The PDK used here is IHP SG13G2 with a modified .lib file: the timing, capacitance and power values were changed, while the .lef, .gds and wire RC files are unchanged. All results below are for the modified .lib, and differ from what the original PDK gives.

[config.mk]
export PLATFORM = ihp-sg13g2
export DESIGN_NAME = tsc_timed
export DESIGN_NICKNAME = d
export VERILOG_FILES = /design/src/rtl/tsc_pkg.sv /design/src/rtl/tsc_sync2.sv /design/src/rtl/tsc_timed.sv
export SDC_FILE = /design/constraint.sdc
export NUM_CORES = 1
export LEC_CHECK = 0
export ABC_CLOCK_PERIOD_IN_PS = 3400
export BUFFER_PORTS_ARGS = -buffer_cell sg13g2_buf_2
export CELL_PAD_IN_SITES_DETAIL_PLACEMENT = 0
export CELL_PAD_IN_SITES_GLOBAL_PLACEMENT = 1
export CORE_MARGIN = 24
export CORE_UTILIZATION = 53
export CTS_BUF_LIST = sg13g2_buf_8
export CTS_CLUSTER_DIAMETER = 50
export CTS_CLUSTER_SIZE = 6
export DETAILED_ROUTE_END_ITERATION = 10
export GPL_ROUTABILITY_DRIVEN = 0
export LIB_FILES = /design/modified/sg13g2_stdcell_typ_1p20V_25C.lib
export PLACE_DENSITY = 0.95
export SLEW_MARGIN = 0
export SYNTH_ARGS = -nofsm -noshare
export SYNTH_HDL_FRONTEND = slang
export SYNTH_SLANG_ARGS = --single-unit
[constraint.sdc]
create_clock -name clk -period 3.4 [get_ports clk]
set_clock_uncertainty 0.1 [all_clocks]
set_input_delay 0.34 -clock clk [delete_from_list [all_inputs] [get_ports clk]]
set_output_delay 0.34 -clock clk [all_outputs]
set_load 0.05 [all_outputs]
[src/rtl/tsc_pkg.sv]
// tsc_pkg: shared lamp encoding, state enum and default durations for tsc_timed
package tsc_pkg;
  localparam logic [1:0] RED = 2'd0;
  localparam logic [1:0] YELLOW = 2'd1;
  localparam logic [1:0] GREEN = 2'd2;
  localparam int DEF_CNT_W = 8;
  localparam int DEF_Y2R = 3;
  localparam int DEF_R2G = 2;
  localparam int DEF_HWY_MIN_GREEN = 10;
  localparam int DEF_CNTRY_MAX_GREEN = 8;
  localparam int DEF_FLASH_HALF = 4;
  typedef enum logic [2:0] {
    S0 = 3'd0,
    S1 = 3'd1,
    S2 = 3'd2,
    S3 = 3'd3,
    S4 = 3'd4,
    S5 = 3'd5,
    S6 = 3'd6
  } state_t;
  // {hwy, cntry} for a state; ph selects the flash blink half
  function automatic logic [3:0] lamps(state_t s, logic ph);
    case (s)
      S0: return {GREEN, RED};
      S1: return {YELLOW, RED};
      S3: return {RED, GREEN};
      S4: return {RED, YELLOW};
      S6: return ph ? {YELLOW, YELLOW} : {RED, RED};
      default: return {RED, RED};
    endcase
  endfunction
endpackage

[src/rtl/tsc_sync2.sv]
// tsc_sync2: parametrised-width 2-flop synchroniser with async clear
module tsc_sync2 #(
  parameter int W = 1
) (
  input  logic         clk,
  input  logic         clear,
  input  logic [W-1:0] d,
  output logic [W-1:0] q
);
  logic [W-1:0] meta;
  always_ff @(posedge clk or posedge clear)
    if (clear) {q, meta} <= '0;
    else {q, meta} <= {meta, d};
endmodule

[src/rtl/tsc_timed.sv]
// tsc_timed: timer-driven highway/country traffic signal controller with maintenance flash
module tsc_timed
  import tsc_pkg::*;
#(
  parameter int CNT_W = DEF_CNT_W,
  parameter int Y2R = DEF_Y2R,
  parameter int R2G = DEF_R2G,
  parameter int HWY_MIN_GREEN = DEF_HWY_MIN_GREEN,
  parameter int CNTRY_MAX_GREEN = DEF_CNTRY_MAX_GREEN,
  parameter int FLASH_HALF = DEF_FLASH_HALF
) (
  input  logic       clk,
  input  logic       clear,
  input  logic       x,
  input  logic       flash,
  output logic [1:0] hwy,
  output logic [1:0] cntry,
  output logic [2:0] state_o
);
  localparam logic [CNT_W-1:0] T_Y = CNT_W'(Y2R - 1);
  localparam logic [CNT_W-1:0] T_R = CNT_W'(R2G - 1);
  localparam logic [CNT_W-1:0] T_HMG = CNT_W'(HWY_MIN_GREEN - 1);
  localparam logic [CNT_W-1:0] T_CMG = CNT_W'(CNTRY_MAX_GREEN - 1);
  localparam logic [CNT_W-1:0] T_FH = CNT_W'(FLASH_HALF - 1);
  logic x_s, flash_s, wrap, phase, phase_nxt;
  logic [CNT_W-1:0] timer, timer_nxt;
  state_t state, nxt;
  tsc_sync2 #(.W(2)) u_sync (
    .clk(clk),
    .clear(clear),
    .d({x, flash}),
    .q({x_s, flash_s})
  );
  always_comb begin
    case (state)
      S0: nxt = (x_s && timer >= T_HMG) ? S1 : S0;
      S1: nxt = timer == T_Y ? S2 : S1;
      S2: nxt = timer == T_R ? S3 : S2;
      S3: nxt = (!x_s || timer == T_CMG) ? S4 : S3;
      S4: nxt = timer == T_Y ? S5 : S4;
      S5: nxt = timer == T_R ? S0 : S5;
      S6: nxt = flash_s ? S6 : S5;
      default: nxt = S5;
    endcase
    if (flash_s && state != S6) nxt = S6;
    // staying in flash restarts the timer every half period
    wrap = state == S6 && nxt == S6 && timer == T_FH;
    timer_nxt = (nxt != state || wrap) ? '0 : (&timer ? timer : timer + 1'b1);
    phase_nxt = (nxt == S6 && state != S6) ? 1'b1 : (wrap ? ~phase : phase);
  end
  always_ff @(posedge clk or posedge clear)
    if (clear) begin
      state <= S0;
      timer <= '0;
      phase <= 1'b0;
      {hwy, cntry} <= {GREEN, RED};
    end else begin
      state <= nxt;
      timer <= timer_nxt;
      phase <= phase_nxt;
      {hwy, cntry} <= lamps(nxt, phase_nxt);
    end
  assign state_o = state;
endmodule

[ihp-sg13g2_excerpts/config.mk]
# Excerpt of ihp-sg13g2/config.mk
# The design's config.mk overrides what is set with ?=.
export DONT_USE_CELLS += \
sg13g2_lgcp_1 \
sg13g2_sighold \
sg13g2_slgcp_1 \
sg13g2_dfrbp_2
export CORE_MARGIN ?= 17.5
export PLACE_DENSITY ?= 0.65
export MIN_ROUTING_LAYER    ?= Metal2
export MAX_ROUTING_LAYER    ?= Metal5
[ihp-sg13g2_excerpts/tech.lef]
# Excerpt of ihp-sg13g2/lef/sg13g2_tech.lef
LAYER Metal1
  TYPE ROUTING ;
  DIRECTION HORIZONTAL ;
  PITCH 0.42 ;
  WIDTH 0.16 ;
END Metal1
LAYER Metal2
  TYPE ROUTING ;
  DIRECTION VERTICAL ;
  PITCH 0.48 ;
  WIDTH 0.20 ;
END Metal2
LAYER Metal3
  TYPE ROUTING ;
  DIRECTION HORIZONTAL ;
  PITCH 0.42 ;
  WIDTH 0.20 ;
END Metal3
LAYER Metal4
  TYPE ROUTING ;
  DIRECTION VERTICAL ;
  PITCH 0.48 ;
  WIDTH 0.20 ;
END Metal4
LAYER Metal5
  TYPE ROUTING ;
  DIRECTION HORIZONTAL ;
  PITCH 0.42 ;
  WIDTH 0.20 ;
END Metal5
# Excerpt of ihp-sg13g2/lef/sg13g2_stdcell.lef
SITE CoreSite
  CLASS CORE ;
  SIZE 0.48 BY 3.78 ;
END CoreSite
[ihp-sg13g2_excerpts/setRC.tcl]
# Excerpt of ihp-sg13g2/setRC.tcl
# kohm/um and pF/um, for estimates until the routed wires are extracted.
set_layer_rc -layer Metal2 -resistance 2.53519E-03 -capacitance 1.69121E-04
set_layer_rc -layer Metal3 -resistance 1.54329E-03 -capacitance 1.82832E-04
set_layer_rc -layer Metal4 -resistance 6.31424E-04 -capacitance 1.66454E-04
set_layer_rc -layer Metal5 -resistance 6.84051E-04 -capacitance 8.57431E-05
set_wire_rc -signal -resistance 2.07259E-03 -capacitance 1.73072E-04
set_wire_rc -clock -resistance 2.48603E-03 -capacitance 1.44812E-04
[ihp-sg13g2_excerpts/modified/cells.lib]
/* modified .lib: these are not the original PDK's values */
/* An excerpt, not the whole library; the values are the modified ones that the flow read. It holds,
   for a selection of cell families, the type with the most total area after synthesis of run 1.
   Some cells of the worst setup path after synthesis of run 1 are included. Delay tables are given
   for some arcs of that path, cut to the rows and columns near its slews and loads. Where several
   tables fit an arc's edges, the slowest sets its delay; tables that set no delay on this path are
   left out. Further tables are examples, with their first few index points only. Everything else is
   left out. */
/* /design/modified/sg13g2_stdcell_typ_1p20V_25C.lib (modified) */
library (sg13g2_stdcell_typ_1p20V_25C) {
  delay_model : table_lookup;
  capacitive_load_unit (1,pf);
  leakage_power_unit : "1pW";
  time_unit : "1ns";
  voltage_unit : "1V";
  input_threshold_pct_fall : 50;
  input_threshold_pct_rise : 50;
  nom_voltage : 1.2;
  output_threshold_pct_fall : 50;
  output_threshold_pct_rise : 50;
  slew_lower_threshold_pct_fall : 20;
  slew_lower_threshold_pct_rise : 20;
  slew_upper_threshold_pct_fall : 80;
  slew_upper_threshold_pct_rise : 80;
  power_lut_template (POWER_7x7ds1) {
    variable_1 : input_transition_time;
    variable_2 : total_output_net_capacitance;
  }
  lu_table_template (TIMING_DELAY_7x7ds1) {
    variable_1 : input_net_transition;
    variable_2 : total_output_net_capacitance;
  }
  power_lut_template (passive_POWER_7x1ds1) {
    variable_1 : input_transition_time;
  }
  cell (sg13g2_a21oi_1) {
    area : 9.072;
    cell_leakage_power : 267.876;
    pin (Y) {
      direction : "output";
      function : "!((A1*A2)+B1)";
    }
    pin (A1) {
      direction : "input";
      capacitance : 0.00295364;
    }
    pin (A2) {
      direction : "input";
      capacitance : 0.0029885;
    }
    pin (B1) {
      direction : "input";
      capacitance : 0.00282072;
    }
  }
  cell (sg13g2_a221oi_1) {
    area : 14.5152;
    pin (Y) {
      direction : "output";
      function : "!((A1*A2)+(B1*B2)+C1)";
      timing () {
        related_pin : "A2";
        timing_sense : negative_unate;
        timing_type : combinational;
        when : "(A1 * B1 * !B2 * !C1)";
        cell_rise (TIMING_DELAY_7x7ds1) {
          index_1 ("0.0186, 0.0966");
          index_2 ("0.001, 0.0234");
          values ( \
            "0.0925244, 0.248258", \
            "0.116133, 0.272846" \
          );
        }
      }
    }
    pin (A1) {
      direction : "input";
      capacitance : 0.00290722;
    }
    pin (A2) {
      direction : "input";
      capacitance : 0.00294242;
    }
    pin (B1) {
      direction : "input";
      capacitance : 0.00286604;
    }
    pin (B2) {
      direction : "input";
      capacitance : 0.00296018;
    }
    pin (C1) {
      direction : "input";
      capacitance : 0.00279878;
    }
  }
  cell (sg13g2_and2_1) {
    area : 9.072;
    cell_leakage_power : 227.056;
    pin (X) {
      direction : "output";
      function : "(A*B)";
      timing () {
        related_pin : "A";
        timing_sense : positive_unate;
        timing_type : combinational;
        cell_rise (TIMING_DELAY_7x7ds1) {
          index_1 ("0.0186, 0.0966, 0.174");
          index_2 ("0.001, 0.0234");
          values ( \
            "0.0437563, 0.0891541", \
            "0.0650016, 0.111042", \
            "0.0789433, 0.125529" \
          );
        }
      }
    }
    pin (A) {
      direction : "input";
      capacitance : 0.00312735;
    }
    pin (B) {
      direction : "input";
      capacitance : 0.00311943;
    }
  }
  cell (sg13g2_buf_4) {
    area : 14.5152;
    cell_leakage_power : 762.42;
    pin (X) {
      direction : "output";
      function : "A";
      timing () {
        related_pin : "A";
        timing_sense : positive_unate;
        timing_type : combinational;
        cell_rise (TIMING_DELAY_7x7ds1) {
          index_1 ("0.0186, 0.0966, 0.174");
          index_2 ("0.001, 0.0936");
          values ( \
            "0.0411004, 0.0849538", \
            "0.065286, 0.109825", \
            "0.0824, 0.128374" \
          );
        }
      }
    }
    pin (A) {
      direction : "input";
      capacitance : 0.00370215;
    }
  }
  cell (sg13g2_dfrbpq_1) {
    area : 48.9888;
    cell_leakage_power : 837.246;
    pin (Q) {
      direction : "output";
      function : "IQ";
      timing () {
        related_pin : "CLK";
        timing_sense : non_unate;
        timing_type : rising_edge;
        cell_fall (TIMING_DELAY_7x7ds1) {
          index_1 ("0.0186, 0.0966");
          index_2 ("0.0234, 0.039");
          values ( \
            "0.135927, 0.158425", \
            "0.160454, 0.183042" \
          );
        }
      }
    }
    pin (CLK) {
      direction : "input";
      capacitance : 0.00315744;
      internal_power () {
        rise_power (passive_POWER_7x1ds1) {
          index_1 ("0.0186, 0.0966, 0.174");
          values ( \
            "0.0109363, 0.0105539, 0.01058" \
          );
        }
      }
    }
    pin (D) {
      direction : "input";
      capacitance : 0.00161837;
    }
    pin (RESET_B) {
      direction : "input";
      capacitance : 0.00579879;
    }
    ff (IQ,IQN) {
      clear : "RESET_B'";
      clocked_on : "CLK";
      next_state : "D";
    }
  }
  cell (sg13g2_inv_1) {
    area : 5.4432;
    cell_leakage_power : 103.325;
    pin (Y) {
      direction : "output";
      function : "!(A)";
      timing () {
        related_pin : "A";
        timing_sense : negative_unate;
        timing_type : combinational;
        cell_rise (TIMING_DELAY_7x7ds1) {
          index_1 ("0.0186, 0.0966, 0.174");
          index_2 ("0.001, 0.0234, 0.039");
          values ( \
            "0.0127501, 0.0526361, 0.0794449", \
            "0.0246967, 0.078975, 0.106852", \
            "0.0306648, 0.0998386, 0.130967" \
          );
        }
      }
    }
    pin (A) {
      direction : "input";
      capacitance : 0.0029248;
    }
  }
  cell (sg13g2_mux2_1) {
    area : 18.144;
    cell_leakage_power : 463.117;
    pin (X) {
      direction : "output";
      function : "(!S*A0)+(S*A1)";
      internal_power () {
        related_pin : "S";
        rise_power (POWER_7x7ds1) {
          index_1 ("0.0186, 0.0966");
          index_2 ("0.001, 0.0234");
          values ( \
            "0.0105291, 0.0109705", \
            "0.0104231, 0.0108422" \
          );
        }
      }
    }
    pin (A0) {
      direction : "input";
      capacitance : 0.00350349;
    }
    pin (A1) {
      direction : "input";
      capacitance : 0.00363461;
    }
    pin (S) {
      direction : "input";
      capacitance : 0.00636339;
    }
  }
  cell (sg13g2_mux2_2) {
    area : 19.9584;
    pin (X) {
      direction : "output";
      function : "(!S*A0)+(S*A1)";
      timing () {
        related_pin : "S";
        timing_sense : negative_unate;
        timing_type : combinational;
        when : "(A0 * !A1)";
        cell_fall (TIMING_DELAY_7x7ds1) {
          index_1 ("0.174, 0.3294, 0.6408");
          index_2 ("0.001, 0.0468");
          values ( \
            "0.158822, 0.217024", \
            "0.181497, 0.239667", \
            "0.214593, 0.272653" \
          );
        }
      }
    }
    pin (A0) {
      direction : "input";
      capacitance : 0.00349282;
    }
    pin (A1) {
      direction : "input";
      capacitance : 0.00362284;
    }
    pin (S) {
      direction : "input";
      capacitance : 0.00635315;
    }
  }
  cell (sg13g2_nand3_1) {
    area : 9.072;
    cell_leakage_power : 203.141;
    pin (Y) {
      direction : "output";
      function : "!(A*B*C)";
    }
    pin (A) {
      direction : "input";
      capacitance : 0.00302376;
    }
    pin (B) {
      direction : "input";
      capacitance : 0.00315996;
    }
    pin (C) {
      direction : "input";
      capacitance : 0.00312813;
    }
  }
  cell (sg13g2_nand3b_1) {
    area : 12.7008;
    pin (Y) {
      direction : "output";
      function : "!(!A_N*B*C)";
      timing () {
        related_pin : "C";
        timing_sense : negative_unate;
        timing_type : combinational;
        cell_fall (TIMING_DELAY_7x7ds1) {
          index_1 ("0.0186, 0.0966, 0.174");
          index_2 ("0.001, 0.0234");
          values ( \
            "0.0518018, 0.168827", \
            "0.0732907, 0.195178", \
            "0.0876598, 0.217604" \
          );
        }
      }
    }
    pin (A_N) {
      direction : "input";
      capacitance : 0.00233369;
    }
    pin (B) {
      direction : "input";
      capacitance : 0.00312174;
    }
    pin (C) {
      direction : "input";
      capacitance : 0.00313933;
    }
  }
  cell (sg13g2_nor3_1) {
    area : 9.072;
    cell_leakage_power : 166.397;
    pin (Y) {
      direction : "output";
      function : "!(A+B+C)";
      internal_power () {
        related_pin : "C";
        rise_power (POWER_7x7ds1) {
          index_1 ("0.0186, 0.0966");
          index_2 ("0.001, 0.0234");
          values ( \
            "0.00367221, 0.00407615", \
            "0.00350533, 0.00381094" \
          );
        }
      }
    }
    pin (A) {
      direction : "input";
      capacitance : 0.00289054;
    }
    pin (B) {
      direction : "input";
      capacitance : 0.00290137;
    }
    pin (C) {
      direction : "input";
      capacitance : 0.00278281;
    }
  }
  cell (sg13g2_nor4_1) {
    area : 10.8864;
    pin (Y) {
      direction : "output";
      function : "!(A+B+C+D)";
      timing () {
        related_pin : "B";
        timing_sense : negative_unate;
        timing_type : combinational;
        cell_rise (TIMING_DELAY_7x7ds1) {
          index_1 ("0.0186, 0.0966, 0.174");
          index_2 ("0.001, 0.0234");
          values ( \
            "0.0865589, 0.294696", \
            "0.106107, 0.315203", \
            "0.11918, 0.331587" \
          );
        }
      }
    }
    pin (A) {
      direction : "input";
      capacitance : 0.00286728;
    }
    pin (B) {
      direction : "input";
      capacitance : 0.00288288;
    }
    pin (C) {
      direction : "input";
      capacitance : 0.00285344;
    }
    pin (D) {
      direction : "input";
      capacitance : 0.00271929;
    }
  }
  cell (sg13g2_o21ai_1) {
    area : 9.072;
    cell_leakage_power : 208.956;
    pin (Y) {
      direction : "output";
      function : "!((A1+A2)*B1)";
      timing () {
        related_pin : "A1";
        timing_sense : negative_unate;
        timing_type : combinational;
        cell_rise (TIMING_DELAY_7x7ds1) {
          index_1 ("0.0186, 0.0966, 0.174");
          index_2 ("0.001, 0.0234, 0.039");
          values ( \
            "0.0581521, 0.194555, 0.287956", \
            "0.082953, 0.222748, 0.316395", \
            "0.0990791, 0.246876, 0.340865" \
          );
        }
      }
    }
    pin (A1) {
      direction : "input";
      capacitance : 0.00458531;
    }
    pin (A2) {
      direction : "input";
      capacitance : 0.00454322;
    }
    pin (B1) {
      direction : "input";
      capacitance : 0.0043651;
    }
  }
  cell (sg13g2_or2_1) {
    area : 9.072;
    cell_leakage_power : 210.258;
    pin (X) {
      direction : "output";
      function : "(A+B)";
      timing () {
        related_pin : "A";
        timing_sense : positive_unate;
        timing_type : combinational;
        cell_rise (TIMING_DELAY_7x7ds1) {
          index_1 ("0.0186, 0.0966, 0.174");
          index_2 ("0.001, 0.0234");
          values ( \
            "0.0383294, 0.0831919", \
            "0.0636007, 0.108819", \
            "0.079898, 0.125708" \
          );
        }
      }
    }
    pin (A) {
      direction : "input";
      capacitance : 0.00320937;
    }
    pin (B) {
      direction : "input";
      capacitance : 0.00298626;
    }
  }
  cell (sg13g2_xnor2_1) {
    area : 14.5152;
    cell_leakage_power : 486.918;
    pin (Y) {
      direction : "output";
      function : "!(A^B)";
      timing () {
        related_pin : "A";
        timing_sense : non_unate;
        timing_type : combinational;
        cell_rise (TIMING_DELAY_7x7ds1) {
          index_1 ("0.0186, 0.0966, 0.174");
          index_2 ("0.001, 0.0234");
          values ( \
            "0.0576599, 0.1976", \
            "0.0868541, 0.231698", \
            "0.10499, 0.261149" \
          );
        }
      }
    }
    pin (A) {
      direction : "input";
      capacitance : 0.00764563;
    }
    pin (B) {
      direction : "input";
      capacitance : 0.0069201;
    }
  }
}
# results with the modified .lib
# == Cells and area after synthesis of run 1, for the excerpt's cell types ==
# synth_cell_usage
lib_cell,count,area_um2
dfrbpq_1,20,979.8
mux2_1,10,181.4
nor3_1,13,117.9
buf_4,6,87.1
nor4_1,8,87.1
nand3_1,9,81.6
o21ai_1,9,81.6
a21oi_1,8,72.6
a221oi_1,4,58.1
and2_1,6,54.4
inv_1,9,49.0
nand3b_1,3,38.1
or2_1,3,27.2
mux2_2,1,20.0
xnor2_1,1,14.5
other types (16),46,446.3
total,156,2396.8

# == Worst setup path after synthesis of run 1, arc by arc ==
# No wires, ideal clock.
# synth_path_start
kind,register -> register
launch_clk_at_ns,0.0000
# synth_arcs
lib_cell,pins,edge_in_out,input_slew_ns,fanout,load_pF,cell_delay_ns
dfrbpq_1,CLK -> Q,rise -> fall,0.0000,8,0.0280,0.1367
nor4_2,B -> Y,fall -> rise,0.0600,4,0.0128,0.1490
nand3b_1,C -> Y,rise -> fall,0.1326,2,0.0058,0.1071
a221oi_1,A2 -> Y,fall -> rise,0.0709,4,0.0153,0.2084
mux2_2,S -> X,rise -> fall,0.2013,7,0.0258,0.1943
nor4_1,B -> Y,fall -> rise,0.0522,1,0.0036,0.1188
mux2_1,A0 -> X,rise -> rise,0.0974,1,0.0016,0.0850
# synth_capture
arrival_ns,0.9994
t_required_ns,3.2244
slack_ns,2.2250

# results with the modified .lib
==> impl_results.md, run 1 <==
* Pwr/cell area at between 200 and 250 nW/um2
* Die Y at between 100 and 150 um
* Clock transition at the registers of the reported paths at ~0.010 ns
* Leakage at 208.4 nW
* Ratio of routed vias to standard cells at roughly 6.6
* Cell taking the most area after synthesis: dfrbpq_1
* TritonCTS Sinks at 20
* Clock buffers created by TritonCTS at 5
* Boundary Pins at 11
* Reg2Reg Setup Slack at ~1.9 ns
* Crit path DAT at about 1.4 ns
* CTS tree: built
* Post-cts repair resize count at 0
* Max Fclk at slightly below 700 MHz
* Maximum number of buffers from clock root to sink at 2
* Detailed Place HPWL at around 3100 um
* Nets in the synthesized netlist at between 150 and 200
* Capturing point of the worst reg2reg path: timer[4]$_DFFE_PP0P_
* Post-layout min period at around 1.5 ns
* Number of buffers inserted by post-CTS setup repair at 0
* Number of global-route vias before repair at ~1.1k
* Maximum number of pins on one net before global-route repair at 9
* Critical path endpoint: timer[4]$_DFFE_PP0P_
* Number of standard cells in the final layout excluding fillers at between 150 and 200
* Final-report max-slew violation count at 0
* Number of warnings reported in the yosys synthesis log at 1
* 1st-iter DRT viols at 75
* Via count at about 1.1k
* Worst Setup SP: timer[4]$_DFFE_PP0P_
* Global routing usage summed across all routing layers at roughly 4.5%
* First-pass GRT wire length at between 6000 and 7000 um
* R2R depth at 8
* Maximum fanout count along the critical path at 8
* Share of layout cells above drive strength 1 at 12.72%
* Worst Path Class, Setup: reg -> reg
* Max cap viols at 0
* WL per Instance at 23.65 um
* Drt pass-1 iters at 4
* Syn Inst Count at about 160
* Remaining routing DRC violations at 0
* Die footprint at 13,280 um2
* Number of antenna violations at the first check in global routing at 0
* Area of the mapped netlist at approximately 2400 um2
* Distinct cells, synth at 31
* Portion of synthesized cell area occupied by the leading cell type at between 40% and 50%
* Cell types occupying the most area after synthesis: dfrbpq_1 41%, mux2_1 7.6%, nor3_1 4.9%
* Inst Count DP at between 150 and 200
* Share of the cycle needed by the critical path after routing at between 40% and 50%
* Area inside the core boundary at roughly 4300 um2
* Slowest CP cell: a221oi_1
* Result of the run: finished clean
* Part of the Yosys area used for sequential elements at approximately two fifths
* Min-Delay Path Class: reg -> reg
* Number of rows created at floorplan at 17
* CP required at 3.30 ns
* Synthesized area divided by synthesized cell count at 15.36 um2
* Area overhead of the layout relative to synthesis at 6.737%
* Die boundary width at 115.3 um
* Peak per-stage delay on the critical path at about 0.27 ns
* Crit-path most repeated cell: buf_1
* Number of synthesized register bits at 20
* Wire length after detailed routing at ~4100 um
* Worst Hold Slack at 0.02361 ns
* Sort of element at the end of the critical path: register
* Sum of negative setup slack at 0 ns
* Tightest slew margin relative to the limit at between 80% and 90%
* Worst-path cell chain: nor4_2, nand3b_1, a221oi_1, mux2_2, buf_1, buf_1, nor4_1, mux2_1
* Setup repair after global routing missed its margin: no
* Aggregate global routing overflow at 0
* Kind of launch point of the worst setup path: register
* ANT nets after route at 0
* Transition at the pin with the smallest max-transition slack at about 0.38 ns
* H-tree Lvls at 2
* Starting Density at between 50% and 60%
* Count of port buffers added during placement at 10
* Final Setup Violations at 0
* Root buffer selected by CTS: buf_8
* Count of final hold-check violations at 0
* Max-fanout violation count at 0
* Clock insertion delay at the later pin of the skew report at 0.08 ns
* Number of hold-repair buffers added at the cts stage at 0
* Post-layout net count at roughly 180
* Maximum VDD drop at 1.540 mV
* N_taps at 0
* N_diodes at 0
* Reg2reg start: timer[4]$_DFFE_PP0P_
-- per-layer routing --
metal | share of wire (%) | vias to the layer above | routed length, um | track usage (%)
Metal1 | - | 603 | - | -
Metal2 | 56 | 522 | 2278 | 12.32
Metal3 | 42 | 23 | 1725 | 6.289
Metal4 | 2.1 | 0 | 87 | 0.06866
Metal5 | 0 | - | 0 | 0
-- report_power, final --
group	switching, mW	internal (mW)
logic	0.0569	0.0365
registers	0.00890	0.325
clock network	0.0611	0.119
total	0.127	0.481
-- cell usage in the layout, fill, tap and decap left out, drive strengths merged --
master and n:
nor2b 2, o21ai 9, mux2 11, and3 1, and2 6, and4 1
or4 2, or2 3, dfrbpq 20, inv 11, xnor2 1, nand2b 6
nand3b 3, nand4 2, nor3 15, a21oi 8, nor4 9, nand3 9
buf 27, nor2 12, nand2 9, a221oi 4, a21o 2
-- kinds of logic (layout without fill, tap and decap cells) --
logic type | Yosys count | count (layout) | synth area share [%]
xor+xnor | 1 | 1 | 0.6056
compound gates | 23 | 23 | 9.917
mux | 11 | 11 | 8.403
flops | 20 | 20 | 40.88
buf+inv | 21 | 38 | 8.251
simple gates | 80 | 80 | 31.95
-- worst min-delay path by stage --
stage	start	slack, ns	endpoint	depth (start not counted)
6_report	u_sync.meta[0]$_DFF_PP0_	0.02	u_sync.q[0]$_DFF_PP0_	0
5_1_grt	u_sync.meta[0]$_DFF_PP0_	0.03	u_sync.q[0]$_DFF_PP0_	0
4_1_cts	u_sync.meta[0]$_DFF_PP0_	0.02	u_sync.q[0]$_DFF_PP0_	0
3_5_place_dp	u_sync.meta[0]$_DFF_PP0_	0.02	u_sync.q[0]$_DFF_PP0_	0
3_3_place_gp	u_sync.meta[0]$_DFF_PP0_	0.02	u_sync.q[0]$_DFF_PP0_	0
2_1_floorplan	u_sync.meta[0]$_DFF_PP0_	0.02	u_sync.q[0]$_DFF_PP0_	0
-- cell type report --
type	count	area [um2]
Multi-Input combinational cell	115	1219
Inverter	11	63.50
Sequential cell	20	979.8
Fill cell	243	1760
Clock buffer	5	117.9
Timing Repair Buffer	22	177.8
-- sequential cells by signal, indices dropped and copies added, names as in the netlist --
register / flops
phase: 1
cntry: 2
hwy: 2
u_sync.q: 2
timer: 8
state_o: 3
u_sync.meta: 2
-- synthesized netlist by cell type, drive strengths merged --
master  number
a21o         2
a21oi        8
a221oi       4
and2         6
and3         1
and4         1
buf         10
dfrbpq      20
inv         11
mux2        11
nand2        9
nand2b       6
nand3        9
nand3b       3
nand4        2
nor2        12
nor2b        2
nor3        15
nor4         9
o21ai        9
or2          3
or4          2
xnor2        1
-- critical path, delay by kind of cell (launching register included) --
family          cells  cell delay, ns
flops               1            0.15
buf+inv             2            0.17
mux                 2            0.27
simple gates        3            0.45
compound gates      1            0.27
-- per-stage QoR --
stage / worst slack, ns / cell area, um2 / utilization (%) / total power, mW
floorplan: 2.225 / 2397 / - / 0.4122
global placement: 2.012 / 2440 / 56.51 / 0.4240
detailed placement: 1.959 / 2440 / 56.51 / 0.4267
CTS: 1.930 / 2558 / 59.24 / 0.6088
global route: 1.794 / 2558 / 59.24 / 0.6287
finish: 1.916 / 2558 / 59.24 / 0.6077
Note: power is estimated with default switching activity, not from simulation.
==> inputs of run 2 (changes only) <==
--- a/config.mk
+++ b/config.mk
@@ -5,19 +5,19 @@
 export SDC_FILE = /design/constraint.sdc
 export NUM_CORES = 1
 export LEC_CHECK = 0
-export ABC_CLOCK_PERIOD_IN_PS = 3400
+export ABC_CLOCK_PERIOD_IN_PS = 1500
 export BUFFER_PORTS_ARGS = -buffer_cell sg13g2_buf_2
 export CELL_PAD_IN_SITES_DETAIL_PLACEMENT = 0
 export CELL_PAD_IN_SITES_GLOBAL_PLACEMENT = 1
 export CORE_MARGIN = 24
-export CORE_UTILIZATION = 53
+export CORE_UTILIZATION = 49
 export CTS_BUF_LIST = sg13g2_buf_8
 export CTS_CLUSTER_DIAMETER = 50
 export CTS_CLUSTER_SIZE = 6
 export DETAILED_ROUTE_END_ITERATION = 10
 export GPL_ROUTABILITY_DRIVEN = 0
 export LIB_FILES = /design/modified/sg13g2_stdcell_typ_1p20V_25C.lib
-export PLACE_DENSITY = 0.95
+export PLACE_DENSITY = 0.89
 export SLEW_MARGIN = 0
 export SYNTH_ARGS = -nofsm -noshare
 export SYNTH_HDL_FRONTEND = slang
==> constraint.sdc (replaced) <==
create_clock -name clk -period 1.5 [get_ports clk]
set_clock_uncertainty 0.1 [all_clocks]
set_input_delay 0.15 -clock clk [delete_from_list [all_inputs] [get_ports clk]]
set_output_delay 0.15 -clock clk [all_outputs]
set_load 0.05 [all_outputs]
# results with the modified .lib
==> impl_results.md, run 2 (same netlist as run 1, synthesis figures left out) <==
* Result of the run: finished clean (unchanged)
* WL per Instance at 23.81 um (was 23.65 um)
* TritonCTS Sinks at 20 (unchanged)
* ANT nets after route at 0 (unchanged)
* Number of buffers and inverters on the critical path at 1 (was 2)
* Max cap viols at 0 (unchanged)
* Clock buffers created by TritonCTS at 5 (unchanged)
* Number of hold-repair buffers added at the cts stage at 0 (unchanged)
* Via count at 1,130 (was 1,148)
* Post-cts repair resize count at 0 (unchanged)
* Clock insertion delay at the later pin of the skew report at 0.08 ns (about the same)
* Switch Pwr at 0.2832 mW (was 0.1269 mW)
* Max reg flops at 8 (unchanged)
* Detailed Place HPWL at 3275 um (was 3147 um)
* First-pass GRT wire length at 6919 um (was 6926 um)
* Area overhead of the layout relative to synthesis at 7.343% (was 6.737%)
* Starting Density at 53.59% (was 55.50%)
* Metal2 usage at 11.14% (was 12.32%)
* N_diodes at 0 (unchanged)
* Pwr/cell area at 534.0 nW/um2 (was 237.5 nW/um2)
* Drt pass-1 iters at 4 (unchanged)
* Transition at the pin with the smallest max-transition slack at 0.1729 ns (was 0.3810 ns)
* Number of global-route vias before repair at 1,172 (was 1,147)
* Aggregate global routing overflow at 0 (unchanged)
* Leakage at 225.9 nW (was 208.4 nW)
* Capturing point of the worst reg2reg path: timer[4]$_DFFE_PP0P_ (unchanged)
* Share of total power in sequential cells at 54.9% (about the same)
* Worst Setup SP: timer[4]$_DFFE_PP0P_ (unchanged)
* Depth of the critical timing path with buffers and inverters included at 7 (was 8)
* Fraction of power consumed by the clock network at 29.6% (was 29.7%)
* Switching power as a share of total power at 20.62% (was 20.88%)
* Kind of launch point of the worst setup path: register (unchanged)
* Ratio of routed vias to standard cells at 6.457 (was 6.636)
* 1st-iter DRT viols at 82 (was 75)
* Reg2Reg Setup Slack at 0.17 ns (was 1.92 ns)
* Share of the cycle needed by the critical path after routing at 88.40% (was 43.65%)
* PnR worst setup slack at 0.1740 ns (was 1.916 ns)
* Area inside the core boundary at 4473 um2 (was 4318 um2)
* Leading cell types in the layout, fill and taps excluded: 20 x dfrbpq_1, 14 x buf_1, 13 x nor3_1 (was 20 x dfrbpq_1, 13 x nor3_1, 12 x nor2_1, 12 x buf_1)
* Busiest layer in global routing: Metal2 (unchanged)
* Post-Layout Inst Area at 2573 um2 (was 2558 um2)
* Post-layout min period at 1.326 ns (was 1.484 ns)
* Remaining routing DRC violations at 0 (unchanged)
* Critical path's top delay family: simple AND/OR/NAND/NOR gates (unchanged)
* Wire length after detailed routing at 4166 um (was 4091 um)
* Metal3 track demand over resource at 6.708% (was 6.289%)
* Root buffer selected by CTS: buf_8 (unchanged)
* Crit path DAT at 1.23 ns (was 1.39 ns)
* Max Fclk at 754.2 MHz (was 673.9 MHz)
* Worst-path cell chain: nor4_2, nand3b_1, a221oi_1, mux2_2, buf_1, nor4_1, mux2_1 (was nor4_2, nand3b_1, a221oi_1, mux2_2, buf_1, buf_1, nor4_1, mux2_1)
* Placed standard-cell area at 2455 um2 (was 2440 um2)
* Post-Place Worst Slack at 0.1960 ns (was 1.959 ns)
* Peak per-stage delay on the critical path at 0.19 ns (was 0.27 ns)
* Worst Path Class, Setup: reg -> reg (unchanged)
* N_taps at 0 (unchanged)
* CTS tree: built (unchanged)
* Count of final hold-check violations at 0 (unchanged)
* H-tree Lvls at 2 (unchanged)
* Number of rows created at floorplan at 17 (unchanged)
* Metal4 usage at 0.2350% (was 0.06866%)
* Reg2reg start: timer[4]$_DFFE_PP0P_ (unchanged)
* Setup repair after global routing missed its margin: no (unchanged)
* Clock transition at the registers of the reported paths at 0.01 ns (about the same)
* Maximum VDD drop at 4.204 mV (was 1.540 mV)
* Die boundary width at 117.9 um (was 115.3 um)
* CP required at 1.40 ns (was 3.30 ns)
* Final-report max-slew violation count at 0 (unchanged)
* Tightest slew margin relative to the limit at 93.10% (was 84.80%)
* Worst Hold Slack at 0.02369 ns (was 0.02361 ns)
* Slowest CP cell: a221oi_1 (unchanged)
* Share of layout cells above drive strength 1 at 12.57% (was 12.72%)
* Final Setup Violations at 0 (unchanged)
* Sort of element at the end of the critical path: register (unchanged)
* Number of antenna violations at the first check in global routing at 0 (unchanged)
* Die Y at 117.9 um (was 115.3 um)
* Critical path endpoint: timer[4]$_DFFE_PP0P_ (unchanged)
* Global routing usage summed across all routing layers at 4.385% (was 4.485%)
* Cell internal pwr at 1.090 mW (was 0.4806 mW)
* Number of buffers inserted by post-CTS setup repair at 0 (unchanged)
* Maximum number of buffers from clock root to sink at 2 (unchanged)
* Combinational share of power at 15.5% (was 15.4%)
* Min-Delay Path Class: reg -> reg (unchanged)
* Maximum number of pins on one net before global-route repair at 9 (unchanged)
* Register ranked first by flip-flop count: timer (unchanged)
* Leading cell type in the layout, fill and taps excluded: dfrbpq_1 (unchanged)
* Die footprint at 13,910 um2 (was 13,280 um2)
* Sum of negative setup slack at 0 ns (unchanged)
* Count of port buffers added during placement at 10 (unchanged)
* Max-fanout violation count at 0 (unchanged)
* Boundary Pins at 11 (unchanged)
* Utilization after layout at 57.53% (was 59.24%)
* R2R depth at 7 (was 8)
* Post-layout net count at 181 (was 179)
* Maximum fanout count along the critical path at 8 (unchanged)
-- run 2: changes by cell type in the layout (fill, tap and decap cells not counted) --
cell | previous run | this run
buf_1 | 12 | 14
-- run 2: per-stage QoR --
step	std cells	total power, mW
finish	175	1.374
global route	175	1.428
floorplan	156	0.9343
global placement	170	0.9634
CTS	175	1.382
detailed placement	170	0.9694
-- run 2: metal layers --
metal	wire length [um]	vias to the layer above
Metal5	0	-
Metal4	104	0
Metal3	1737	22
Metal2	2324	502
Metal1	-	606
-- run 2: worst min path at each step --
| stage | startpoint | end | depth (start not counted) |
|---|---|---|---|
| 2_1_floorplan | u_sync.meta[0]$_DFF_PP0_ | u_sync.q[0]$_DFF_PP0_ | 0 |
| 3_3_place_gp | u_sync.meta[0]$_DFF_PP0_ | u_sync.q[0]$_DFF_PP0_ | 0 |
| 3_5_place_dp | u_sync.meta[0]$_DFF_PP0_ | u_sync.q[0]$_DFF_PP0_ | 0 |
| 4_1_cts | x | u_sync.meta[1]$_DFF_PP0_ | 1 |
| 5_1_grt | flash | u_sync.meta[0]$_DFF_PP0_ | 1 |
| 6_report | u_sync.meta[0]$_DFF_PP0_ | u_sync.q[0]$_DFF_PP0_ | 0 |
-- run 2: cell type report --
class / count / area [um2]
Timing Repair Buffer: 24 / 192.3
Inverter: 11 / 63.50
Sequential cell: 20 / 979.8
Multi-Input combinational cell: 115 / 1219
Fill cell: 242 / 1900
Clock buffer: 5 / 117.9
-- run 2: power by group through the flow --
stage          clock network, mW  registers, mW  logic [mW]
2_1_floorplan                  0          0.770       0.164
3_3_place_gp                   0          0.756       0.207
3_5_place_dp                   0          0.757       0.212
4_1_cts                    0.414          0.754       0.213
5_1_grt                    0.436          0.757       0.234
6_report                   0.407          0.754       0.212
